$ cat src/rtl/cordic_arbiter.sv
// Round-robin arbiter that time-shares one CORDIC core among NUM_REQ requesters.
// It allows one operation in flight, aborts with a timeout result if the core hangs, and counts timeouts.
module cordic_arbiter #(
  parameter int                NUM_REQ     = 4,
  parameter int                WIDTH       = 16,
  parameter int                ANGLE_WIDTH = 32,
  parameter int                TIMEOUT     = 64,
  parameter logic [WIDTH-1:0]  CORDIC_GAIN = 16'h26DD,
  localparam int               ID_W        = (NUM_REQ > 1) ? $clog2(NUM_REQ) : 1
) (
  input  logic                             clock,
  input  logic                             reset,
  input  logic [NUM_REQ-1:0]               req_valid,
  output logic [NUM_REQ-1:0]               req_ready,
  input  logic [NUM_REQ*ANGLE_WIDTH-1:0]   req_angle,
  output logic                             rsp_valid,
  input  logic                             rsp_ready,
  output logic [ID_W-1:0]                  rsp_id,
  output logic signed [WIDTH-1:0]          rsp_cosine,
  output logic signed [WIDTH-1:0]          rsp_sine,
  output logic                             rsp_timeout,
  output logic                             core_start,
  output logic signed [WIDTH-1:0]          core_x_start,
  output logic signed [WIDTH-1:0]          core_y_start,
  output logic signed [ANGLE_WIDTH-1:0]    core_angle,
  input  logic signed [WIDTH-1:0]          core_cosine,
  input  logic signed [WIDTH-1:0]          core_sine,
  input  logic                             core_done,
  output logic                             busy,
  output logic [7:0]                       err_count
);

  typedef enum logic [1:0] {IDLE, START, WAIT, RESP} state_t;

  state_t                  state;
  state_t                  state_nx;
  logic                    run_q;
  logic [ID_W-1:0]         last_grant;
  logic [ID_W-1:0]         grant_id;
  logic [ID_W-1:0]         cand;
  logic [NUM_REQ-1:0]      grant;
  logic                    grant_any;
  logic [ANGLE_WIDTH-1:0]  angle_sel;
  logic [ANGLE_WIDTH-1:0]  angle_q;
  logic [15:0]             wait_cnt;
  logic                    accept;
  logic                    timeout_hit;

  // Search order starts just after the last owner, so last_grant itself is checked last.
  always_comb begin
    grant     = '0;
    grant_id  = '0;
    grant_any = 1'b0;
    cand      = '0;
    for (int unsigned k = 1; k <= NUM_REQ; k++) begin
      cand = ID_W'((32'(last_grant) + k) % unsigned'(NUM_REQ));
      if (!grant_any && req_valid[cand]) begin
        grant[cand] = 1'b1;
        grant_id    = cand;
        grant_any   = 1'b1;
      end
    end
  end

  always_comb begin
    angle_sel = '0;
    for (int unsigned i = 0; i < NUM_REQ; i++) begin
      if (grant_id == ID_W'(i)) angle_sel = req_angle[i*ANGLE_WIDTH +: ANGLE_WIDTH];
    end
  end

  // run_q holds off grants and the x seed until the first clock after reset release.
  assign accept      = (state == IDLE) && run_q && grant_any;
  assign timeout_hit = (state == WAIT) && !core_done && (wait_cnt == 16'(TIMEOUT - 1));

  always_ff @(posedge clock or negedge reset) begin
    if (!reset) state <= IDLE;
    else        state <= state_nx;
  end

  always_comb begin
    state_nx   = state;
    req_ready  = '0;
    core_start = 1'b0;
    rsp_valid  = 1'b0;
    busy       = (state != IDLE);
    case (state)
      IDLE: begin
        if (run_q) req_ready = grant;
        if (accept) state_nx = START;
      end
      START: begin
        core_start = 1'b1;
        state_nx   = WAIT;
      end
      WAIT: begin
        if (core_done || timeout_hit) state_nx = RESP;
      end
      RESP: begin
        rsp_valid = 1'b1;
        if (rsp_ready) state_nx = IDLE;
      end
      default: state_nx = IDLE;
    endcase
  end

  assign core_angle   = ((state == START) || (state == WAIT)) ? angle_q : '0;
  assign core_x_start = run_q ? CORDIC_GAIN : '0;
  assign core_y_start = '0;

  always_ff @(posedge clock or negedge reset) begin
    if (!reset) begin
      run_q       <= 1'b0;
      last_grant  <= ID_W'(NUM_REQ - 1);
      angle_q     <= '0;
      rsp_id      <= '0;
      wait_cnt    <= '0;
      rsp_cosine  <= '0;
      rsp_sine    <= '0;
      rsp_timeout <= 1'b0;
      err_count   <= '0;
    end else begin
      run_q <= 1'b1;
      if (accept) begin
        angle_q <= angle_sel;
        rsp_id  <= grant_id;
      end
      if (state == START)     wait_cnt <= '0;
      else if (state == WAIT) wait_cnt <= wait_cnt + 16'd1;
      // A done on the timeout cycle wins, so the done branch is checked first.
      if (state == WAIT) begin
        if (core_done) begin
          rsp_cosine  <= core_cosine;
          rsp_sine    <= core_sine;
          rsp_timeout <= 1'b0;
        end else if (timeout_hit) begin
          rsp_cosine  <= '0;
          rsp_sine    <= '0;
          rsp_timeout <= 1'b1;
          if (err_count != 8'hFF) err_count <= err_count + 8'd1;
        end
      end
      if ((state == RESP) && rsp_ready) last_grant <= rsp_id;
    end
  end

endmodule
$ cat config.mk
export PLATFORM = ihp-sg13g2
export DESIGN_NAME = cordic_arbiter
export DESIGN_NICKNAME = d
export VERILOG_FILES = /design/src/rtl/cordic_arbiter.sv
export SDC_FILE = /design/constraint.sdc
export NUM_CORES = 1
export LEC_CHECK = 0
export BUFFER_PORTS_ARGS = -buffer_cell sg13g2_buf_1
export CELL_PAD_IN_SITES_DETAIL_PLACEMENT = 1
export CELL_PAD_IN_SITES_GLOBAL_PLACEMENT = 2
export CORE_AREA = 24 24 222 225
export DETAILED_ROUTE_END_ITERATION = 7
export DIE_AREA = 0 0 246 249
export MAX_ROUTING_LAYER = Metal4
export PLACE_DENSITY_LB_ADDON = 0.25
export SLEW_MARGIN = 10
export SYNTH_ARGS = -nofsm -noshare
export SYNTH_HDL_FRONTEND = slang
export SYNTH_SLANG_ARGS = --single-unit
export TNS_END_PERCENT = 100
$ cat constraint.sdc
create_clock -name clock -period 1.1 [get_ports clock]
set_input_delay 0.22 -clock clock [delete_from_list [all_inputs] [get_ports clock]]
set_output_delay 0.22 -clock clock [all_outputs]
set_load 0.01 [all_outputs]
==> metrics.txt, run 1 <==
share of cells above drive strength 1=19.7%; CTS tree=built; vias per cell=5.77; initial antenna violation count=0; worst-path fanout max=3; Vias=6249; sequential share of the synthesized area=45.0%; Synth Instances=671; CTS Root Cell=buf_8; Routability Congestion=0.780; Routed wire per std cell=34.1 um; Horiz. Die Dim=246 um; Fmax achieved=0.680 GHz; Combinational Power Share=42.1%; Max Cap Viol=0; WS Path Type=flop to primary output; Tightest Pin Transition=0.229 ns; Pwr Total=17.2 mW; IO Port Bufs=258; Sw Share=29.1%; Avg Inst Size Synth=15.6 um2; Most used DFF post-synth=dfrbpq_1; Worst Setup Start Kind=flop; Flop pwr share=38.9%; RSZ-0062 raised after global routing=true; clk sinks=96; total core area=0.0389 mm2; period utilization=134%; gr usage total=10.9%; Pint=12.2 mW; PD cells=1120 mW/mm2; CP endpoint kind=primary output; PnR worst setup slack=-0.371 ns; H-tree levels=4; Clk pwr share=19.0%; number of synthesized register bits=96; WL final=36900 um; status=complete, but fails checks; latest clock arrival within the worst-skew pair=0.30 ns; failing checks=fanout limit, setup timing; nets@finish=1253; Final Max Slew Viols=0; number of global-route vias before repair=7061; Post-Synthesis Cell Area=0.0104 mm2; Max clock buf depth=2; die footprint=0.0613 mm2; setup TNS=-21.83 ns; Final ANT Viol Nets=0; Synth cell types=31; Die H=249 um; final worst clock skew=0.00639 ns; max_slew headroom=90.9%; switching pwr=5.01 mW; final instance area=0.0154 mm2; Cell Rows=52; worst vdd ir=17600 uV; pins over their fanout limit=1; P&R area growth vs syn=47.6%; first-pass iteration count of the detailed router=4; first-pass GRT wire length=53500 um; clock-pin slew on the worst setup and hold paths=0.03 ns; final hold viol count=0; Post-DP HPWL=30600 um; starting density of the core=26.9%; CP required=0.88 ns; io pins=282; cts hold-fix bufs=0; Cell Area, Placed=0.0136 mm2; DRT iter0 DRCs=318; layout filler cell count=2800; min Tclk post-route=1.47 ns; GRT overflow=0; dpl ws=-0.359 ns; largest net degree at the start of global routing=17; final setup fails=114; CP arrival=1.25 ns; YS warnings=1; # Taps=0; Diodes inserted=0; Hold WC Path Type=input port to flop; LEAKAGE=1480 nW; total CTS buffers=17; DR DRC count=0
## critical path: stages (launching register included)
cell and delay [ns]:
dfrbpq_2 0.20, buf_2 0.08, nand2_2 0.05, buf_1 0.07, nand3b_1 0.06, nand3_1 0.16
buf_8 0.13, buf_8 0.07, nor2_2 0.04, buf_2 0.09
## power by group through the flow
stage,Combinational [mW],Clock (mW),Sequential [mW]
floorplan,3.34,0,6.79
global placement,6.13,0,6.70
detailed placement,6.16,0,6.72
CTS,6.97,3.36,6.71
global route,7.96,3.49,6.79
finish,7.26,3.27,6.70
## cell type report
| class | instances | area, um2 | share of cell area (%) |
|---|---|---|---|
| inverter | 42 | 230 | 1.49 |
| sequential | 96 | 4710 | 30.5 |
| clock buffer | 17 | 749 | 4.86 |
| multi-input combinational | 425 | 4770 | 30.9 |
| tie | 24 | 174 | 1.13 |
| timing repair buffer | 479 | 4790 | 31.1 |
## path summary, 6_finish.rpt
check | slack [ns] | to | start | cells after the start
max | -0.37 | req_ready[2] | last_grant[0]$_DFFE_PN1P_ | 9
min | 0.09 | state[1]$_DFFE_PN0P_ | rsp_ready | 2
max reg2reg | -0.33 | err_count[3]$_DFFE_PN0P_ | state[0]$_DFFE_PN0P_ | 11
min reg2reg | 0.30 | rsp_timeout$_DFFE_PN0P_ | rsp_timeout$_DFFE_PN0P_ | 2
max in group asynchronous | 0.55 | rsp_sine[1]$_DFFE_PN0P_ | reset | 3
min in group asynchronous | 0.28 | err_count[1]$_DFFE_PN0P_ | reset | 1
## sequential cells by signal, indices dropped and copies added, names as in the netlist
register,cells
err_count,8
rsp_id,2
last_grant,2
rsp_timeout,1
wait_cnt,16
state,2
run_q,1
rsp_cosine,16
rsp_sine,16
angle_q,32
## logic make-up (layout without fill, tap and decap cells)
group                  after synthesis  in the layout  share of synthesized area (%)
other                                2             24                          0.139
multiplexers                         1              1                          0.174
AND/OR/NAND/NOR                    211            211                           20.4
flip-flops                          96             96                           45.0
XOR/XNOR                             7              7                          0.972
buffers and inverters              148            538                           10.8
AO/OA/AOI/OAI                      206            206                           22.6
## Yosys cell counts (all sizes together), types with 7 or more instances
library cell	number	share of area, %
and2	79	6.9
a21oi	74	6.4
nor2	16	1.1
nor3	8	0.76
and4	38	5.3
nor2b	7	0.61
nand3	11	0.96
nand2b	10	0.87
a21o	36	4.4
a221oi	64	8.9
inv	42	2.2
dfrbpq	96	45
o21ai	26	2.3
buf	106	8.6
nand2	19	1.3
## per-stage QoR
stage / cells / util, % / hold slack, ns
3_5_place_dp: 1029 / 35.1 / 0.286
5_1_grt: 1083 / 39.7 / 0.0794
2_1_floorplan: 693 / - / 0.282
6_report: 1083 / 39.7 / 0.0892
3_3_place_gp: 1029 / 35.1 / 0.277
4_1_cts: 1076 / 38.8 / 0.0706
## cells in the final DEF, fill, tap and decap left out, types with 10 or more instances in the layout
master / netlist / layout
a21o_1: 36 / 36
a21oi_1: 74 / 60
a21oi_2: 0 / 14
a221oi_1: 64 / 64
and2_1: 79 / 76
and4_1: 38 / 36
buf_1: 87 / 322
buf_16: 0 / 22
buf_2: 12 / 77
buf_4: 1 / 29
buf_8: 6 / 46
dfrbpq_1: 96 / 93
inv_1: 42 / 41
nand2_1: 19 / 14
nand2b_1: 10 / 10
nand3_1: 11 / 11
nor2_1: 15 / 12
o21ai_1: 26 / 26
tielo: 1 / 23
## routing by layer
metal | vias up | wire, um | global-route usage (%) | part of all wire (%)
Metal1 | 3255 | - | - | -
Metal2 | 2926 | 18900 | 18.5 | 51
Metal3 | 68 | 17500 | 13.5 | 47
Metal4 | 0 | 478 | 0 | 1.3
Metal5 | - | 0 | - | 0
## repair_timing
item	CTS	global route
setup endpoints to repair	121	132
setup buffers	50	14
pin swaps	67	15
resized for setup	103	39
Power figures use the tool's default switching activity.
==> run 2: changes to the inputs <==
--- a/config.mk
+++ b/config.mk
@@ -5,10 +5,12 @@
 export SDC_FILE = /design/constraint.sdc
 export NUM_CORES = 1
 export LEC_CHECK = 0
+export ABC_CLOCK_PERIOD_IN_PS = 1100
 export BUFFER_PORTS_ARGS = -buffer_cell sg13g2_buf_1
 export CELL_PAD_IN_SITES_DETAIL_PLACEMENT = 1
 export CELL_PAD_IN_SITES_GLOBAL_PLACEMENT = 2
 export CORE_AREA = 24 24 222 225
+export CTS_BUF_LIST = sg13g2_buf_8
 export DETAILED_ROUTE_END_ITERATION = 7
 export DIE_AREA = 0 0 246 249
 export MAX_ROUTING_LAYER = Metal4
==> metrics.txt, run 2 (same netlist as run 1, synthesis figures left out) <==
r2r worst-path depth=10 (-1); P&R area growth vs syn=45.4%; die footprint=0.0613 mm2 (unchanged); Clk pwr share=12.6% (-6.4 points); PnR worst setup slack=-0.320 ns (+0.0511 ns); Pint=11.3 mW (-7.4%); WL final=37000 um (+0.18%); IO Port Bufs=258 (unchanged); fin util=39.1% (-0.60 points); RSZ-0062 raised after global routing=true; layout filler cell count=2827 (+0.96%); gr usage total=10.9% (-0.013 points); Final ANT Viol Nets=0 (unchanged); Hold Crit Depth=2 (unchanged); latest clock arrival within the worst-skew pair=0.24 ns (-0.06 ns); PD cells=1060 mW/mm2 (-4.8%); min Tclk post-route=1.42 ns (-0.0511 ns); H-tree levels=4 (unchanged); vias per cell=5.76 (about the same); CP required=0.88 ns (about the same); starting density of the core=26.9% (unchanged); DR DRC count=0 (unchanged); Worst Setup Start Kind=input port; CTS Root Cell=buf_8; worst vdd ir=10900 uV (-38%); Max Cap Viol=0 (unchanged); max reg flops=32 (unchanged); setup TNS=-19.00 ns (+2.84 ns); Post-DP HPWL=30600 um (unchanged); worst-path fanout max=3 (unchanged); Sw Share=30.0% (+0.92 points); WHS=0.151 ns (+0.0619 ns); status=complete, but fails checks; initial antenna violation count=0 (unchanged); first-pass iteration count of the detailed router=4 (unchanged); final worst clock skew=0.00418 ns (-0.00222 ns); Max clock buf depth=2 (unchanged); nets@finish=1253 (unchanged); worst r2r dst=angle_q[30]$_DFFE_PN0P_; Final Max Slew Viols=0 (unchanged); Cell Area, Placed=0.0136 mm2 (unchanged); Fmax achieved=0.704 GHz (+3.6%); share of cells above drive strength 1=20.0% (+0.37 points); Die H=249 um (unchanged); LEAKAGE=1490 nW (+0.44%); pins over their fanout limit=1 (unchanged); largest register by flop count=angle_q; clock-pin slew on the worst setup and hold paths=0.03 ns (about the same); Horiz. Die Dim=246 um (unchanged); WS Path Type=input port to primary output; max_slew headroom=90.7% (-0.17 points); commonest non-fill, non-tap cell in the layout=buf_1; period utilization=129% (-4.6 points); Tightest Pin Transition=0.233 ns (+0.00416 ns); # Taps=0 (unchanged); total core area=0.0389 mm2 (unchanged); DRT iter0 DRCs=242 (-24%); clk sinks=96 (unchanged); GRT overflow=0 (unchanged); most frequent cells in the layout=buf_1, dfrbpq_1, and2_1, buf_2, buf_8; CTS tree=built; final hold viol count=0 (unchanged); io pins=282 (unchanged); worst r2r src=last_grant[0]$_DFFE_PN1P_; final instance area=0.0152 mm2 (-1.5%); total CTS buffers=17 (unchanged); number of global-route vias before repair=7071 (+0.14%); Flop pwr share=41.4% (+2.5 points); CP arrival=1.20 ns (-0.05 ns); Routability Congestion=0.780 (unchanged); switching pwr=4.85 mW (-3.3%); worst hold start=rsp_ready; Cell Rows=52 (unchanged); failing checks=fanout limit, setup timing; Hold WC Path Type=input port to flop; first-pass GRT wire length=53600 um (+0.22%); Hold EP=state[1]$_DFFE_PN0P_; Routed wire per std cell=34.2 um (+0.18%); Combinational Power Share=46.0% (+3.9 points); CP endpoint kind=primary output; Diodes inserted=0 (unchanged); Vias=6243 (-0.096%); final setup fails=118 (+3.5%); Worst R2R Setup Slack=-0.26 ns (+0.07 ns); largest net degree at the start of global routing=17 (unchanged)
==> run 2: area by class of cell <==
class / instances / area [um2] / share of cell area (%)
clock buffer: 17 / 401 / 2.64
sequential: 96 / 4710 / 31.0
inverter: 42 / 247 / 1.62
timing repair buffer: 479 / 4900 / 32.3
tie: 24 / 174 / 1.15
multi-input combinational: 425 / 4760 / 31.3
==> run 2: repair_timing <==
action / 4_1_cts / 5_1_grt
setup buffers: 42 / 19
hold buffers: 0 / 0
endpoints found under the setup margin: 120 / 131
pin swaps: 63 / 27
gates resized for setup: 106 / 52
==> run 2: how the worst max path moves through the flow <==
| stage | start | endpoint | slack [ns] |
|---|---|---|---|
| 2_1_floorplan | wait_cnt[0]$_DFFE_PN0P_ | rsp_cosine[0]$_DFFE_PN0P_ | -0.13 |
| 3_3_place_gp | req_valid[3] | req_ready[3] | -0.33 |
| 3_5_place_dp | req_valid[3] | req_ready[3] | -0.36 |
| 4_1_cts | last_grant[0]$_DFFE_PN1P_ | req_ready[2] | -0.30 |
| 5_1_grt | last_grant[0]$_DFFE_PN1P_ | req_ready[2] | -0.41 |
| 6_report | req_valid[1] | req_ready[2] | -0.32 |
==> run 2: metrics by stage <==
step | power, mW | setup slack (ns) | cells
floorplan | 10.1 | -0.133 | 693
global placement | 12.8 | -0.333 | 1029
detailed placement | 12.9 | -0.359 | 1029
CTS | 15.9 | -0.304 | 1072
global route | 17.1 | -0.414 | 1083
finish | 16.2 | -0.320 | 1083
==> run 2: worst max-delay path, cell delays in order <==
cell and delay, ns:
buf_1 0.07, buf_1 0.08, buf_1 0.08, and2_1 0.09, a22oi_1 0.12, nand3_1 0.20
buf_8 0.14, buf_8 0.07, nor2_2 0.04, buf_2 0.09
==> run 2: layer usage <==
metal	vias to the layer above	GRT usage [%]	routed length, um
Metal3	67	13.4	17500
Metal1	3261	-	-
Metal5	-	-	0
Metal2	2915	18.4	19000
Metal4	0	0	510
==> run 2: power groups by stage <==
stage               clock network [mW]  registers (mW)  logic (mW)
floorplan                            0            6.79        3.34
global placement                     0            6.70        6.13
detailed placement                   0            6.72        6.16
CTS                               2.11            6.70        7.14
global route                      2.24            6.78        8.12
finish                            2.03            6.69        7.43
==> run 3: changes to the inputs <==
--- a/config.mk
+++ b/config.mk
@@ -8,11 +8,11 @@
 export ABC_CLOCK_PERIOD_IN_PS = 1100
 export BUFFER_PORTS_ARGS = -buffer_cell sg13g2_buf_1
 export CELL_PAD_IN_SITES_DETAIL_PLACEMENT = 1
-export CELL_PAD_IN_SITES_GLOBAL_PLACEMENT = 2
-export CORE_AREA = 24 24 222 225
+export CELL_PAD_IN_SITES_GLOBAL_PLACEMENT = 1
+export CORE_AREA = 24 24 201 204
 export CTS_BUF_LIST = sg13g2_buf_8
 export DETAILED_ROUTE_END_ITERATION = 7
-export DIE_AREA = 0 0 246 249
+export DIE_AREA = 0 0 225 228
 export MAX_ROUTING_LAYER = Metal4
 export PLACE_DENSITY_LB_ADDON = 0.25
 export SLEW_MARGIN = 10
==> metrics.txt, run 3 (same netlist as run 1, synthesis figures left out) <==
worst hold start=rsp_ready; Diodes inserted=0 (unchanged); first-pass GRT wire length=52400 um (-2.4%); Routed wire per std cell=32.9 um (-3.7%); P&R area growth vs syn=53.0%; worst r2r src=last_grant[0]$_DFFE_PN1P_; worst-path cell chain=and2_1, o21ai_1, buf_2, buf_1, and2_2, and2_2, nor3_2, buf_2; WS Path Type=flop to primary output; Routability Congestion=0.783 (+0.28%); Final Max Slew Viols=0 (unchanged); Final ANT Viol Nets=0 (unchanged); RSZ-0062 raised after global routing=true; pins over their fanout limit=1 (unchanged); latest clock arrival within the worst-skew pair=0.23 ns (about the same); total core area=0.0307 mm2 (-21%); max_slew headroom=88.2% (-2.5 points); Pwr Total=17.8 mW (+9.9%); top layer in use=Metal4; worst vdd ir=11700 uV (+7.4%); Vias=6287 (+0.70%); clk sinks=96 (unchanged); CP top delay family=simple AND/OR/NAND/NOR gates; H-tree levels=4 (unchanged); cts hold-fix bufs=0 (unchanged); share of cells above drive strength 1=24.4% (+4.3 points); Die H=228 um (-8.4%); layout filler cell count=2080 (-26%); Hold WC Path Type=input port to flop; # Taps=0 (unchanged); Metal2 WL=18100 um (-4.7%); largest register by flop count=angle_q; max reg flops=32 (unchanged); die footprint=0.0513 mm2 (-16%); CTS Root Cell=buf_8; GRT overflow=0 (unchanged); Cell Rows=46 (-12%); Worst R2R Setup Slack=-0.21 ns (+0.05 ns); slowest cell on the critical path=dfrbpq_2; DR DRC count=0 (unchanged); r2r worst-path depth=10 (unchanged); total CTS buffers=17 (unchanged); initial antenna violation count=0 (unchanged); final setup fails=118 (unchanged); io pins=282 (unchanged); largest net degree at the start of global routing=17 (unchanged); most frequent cells in the layout=buf_1, dfrbpq_1, buf_8; DRT iter0 DRCs=241 (-0.41%); Metal4 wire length=369 um (-28%); CP required=0.88 ns (about the same); critical path buffer and inverter count=3 (-3); Max clock buf depth=2 (unchanged); Fmax achieved=0.738 GHz (+4.8%); Hold Crit Depth=2 (unchanged); PD cells=1110 mW/mm2 (+4.4%); final hold viol count=0 (unchanged); Cell Area, Placed=0.0138 mm2 (+1.0%); Worst Setup Start Kind=flop; IO Port Bufs=258 (unchanged); Tightest Pin Transition=0.296 ns (+0.0629 ns); PnR worst setup slack=-0.255 ns (+0.0653 ns); worst-path fanout max=4 (+1); period utilization=123% (-5.9 points); commonest non-fill, non-tap cell in the layout=buf_1; worst r2r dst=angle_q[20]$_DFFE_PN0P_; number of global-route vias before repair=7040 (-0.44%); Worst Setup SP=last_grant[0]$_DFFE_PN1P_; min Tclk post-route=1.35 ns (-0.0653 ns); Hold EP=state[1]$_DFFE_PN0P_; CP endpoint kind=primary output; clock-pin slew on the worst setup and hold paths=0.03 ns (about the same); starting density of the core=34.0% (+7.1 points); CP peak stage delay=0.19 ns (about the same); nets@finish=1254 (+0.080%); Metal3 WL=17200 um (-1.7%); LEAKAGE=953 nW (-36%); Horiz. Die Dim=225 um (-8.5%); first-pass iteration count of the detailed router=4 (unchanged); failing checks=fanout limit, setup timing; fin util=52.1% (+13 points); Max Cap Viol=0 (unchanged); final instance area=0.0160 mm2 (+5.3%); Post-DP HPWL=29500 um (-3.8%); status=complete, but fails checks; CTS tree=built; gr usage total=12.6% (+1.7 points); final worst clock skew=0.00378 ns (-0.000397 ns); WL final=35700 um (-3.6%); CP arrival=1.13 ns (-0.07 ns); vias per cell=5.80 (+0.61%)
## run 3: cell type report
cell class	count	area, um2	share of cell area [%]
repair buffers	480	5540	34.6
multi-input cells	425	4920	30.8
flip-flops and latches	96	4710	29.5
clock buffers	17	401	2.51
inverters	42	245	1.53
tie cells	24	174	1.09
## run 3: worst register-to-register path: cells and delay by family (launching register included)
kind | cells | stage delay (ns)
simple gates | 2 | 0.17
buf+inv | 5 | 0.49
compound gates | 3 | 0.35
flops | 1 | 0.19
## run 3: where the power goes
| group | switching [mW] | internal, mW |
|---|---|---|
| Clock | 0.861 | 1.13 |
| Sequential | 0.304 | 6.39 |
| Combinational | 3.96 | 5.12 |
| Total | 5.12 | 12.6 |
## run 3: worst max path at each step
stage / endpoint / slack [ns] / cells past startpoint
after floorplan: rsp_cosine[0]$_DFFE_PN0P_ / -0.13 / 9
after global placement: angle_q[9]$_DFFE_PN0P_ / -0.33 / 7
after CTS: req_ready[1] / -0.27 / 8
after detailed placement: angle_q[27]$_DFFE_PN0P_ / -0.39 / 8
final: req_ready[1] / -0.25 / 8
after global routing: req_ready[2] / -0.37 / 8
## run 3: routing by layer
metal / up-vias / GRT usage, %
Metal5: - / -
Metal4: 0 / 0.0430
Metal3: 76 / 15.4
Metal2: 2950 / 21.6
Metal1: 3261 / -
## run 3: what timing repair did
item / CTS / global route
setup buffers: 25 / 17
gates cloned: 0 / 0
endpoints found under the setup margin: 119 / 124
resized for setup: 176 / 55
pin swaps: 79 / 39
## run 3: per-stage QoR
step | instances | setup TNS [ns] | setup slack, ns | hold WS [ns]
2_1_floorplan | 693 | -4.58 | -0.133 | 0.282
3_3_place_gp | 1035 | -14.72 | -0.329 | 0.277
3_5_place_dp | 1035 | -15.86 | -0.387 | 0.281
4_1_cts | 1074 | -13.82 | -0.272 | 0.141
5_1_grt | 1084 | -25.67 | -0.365 | 0.154
6_report | 1084 | -15.27 | -0.255 | 0.156
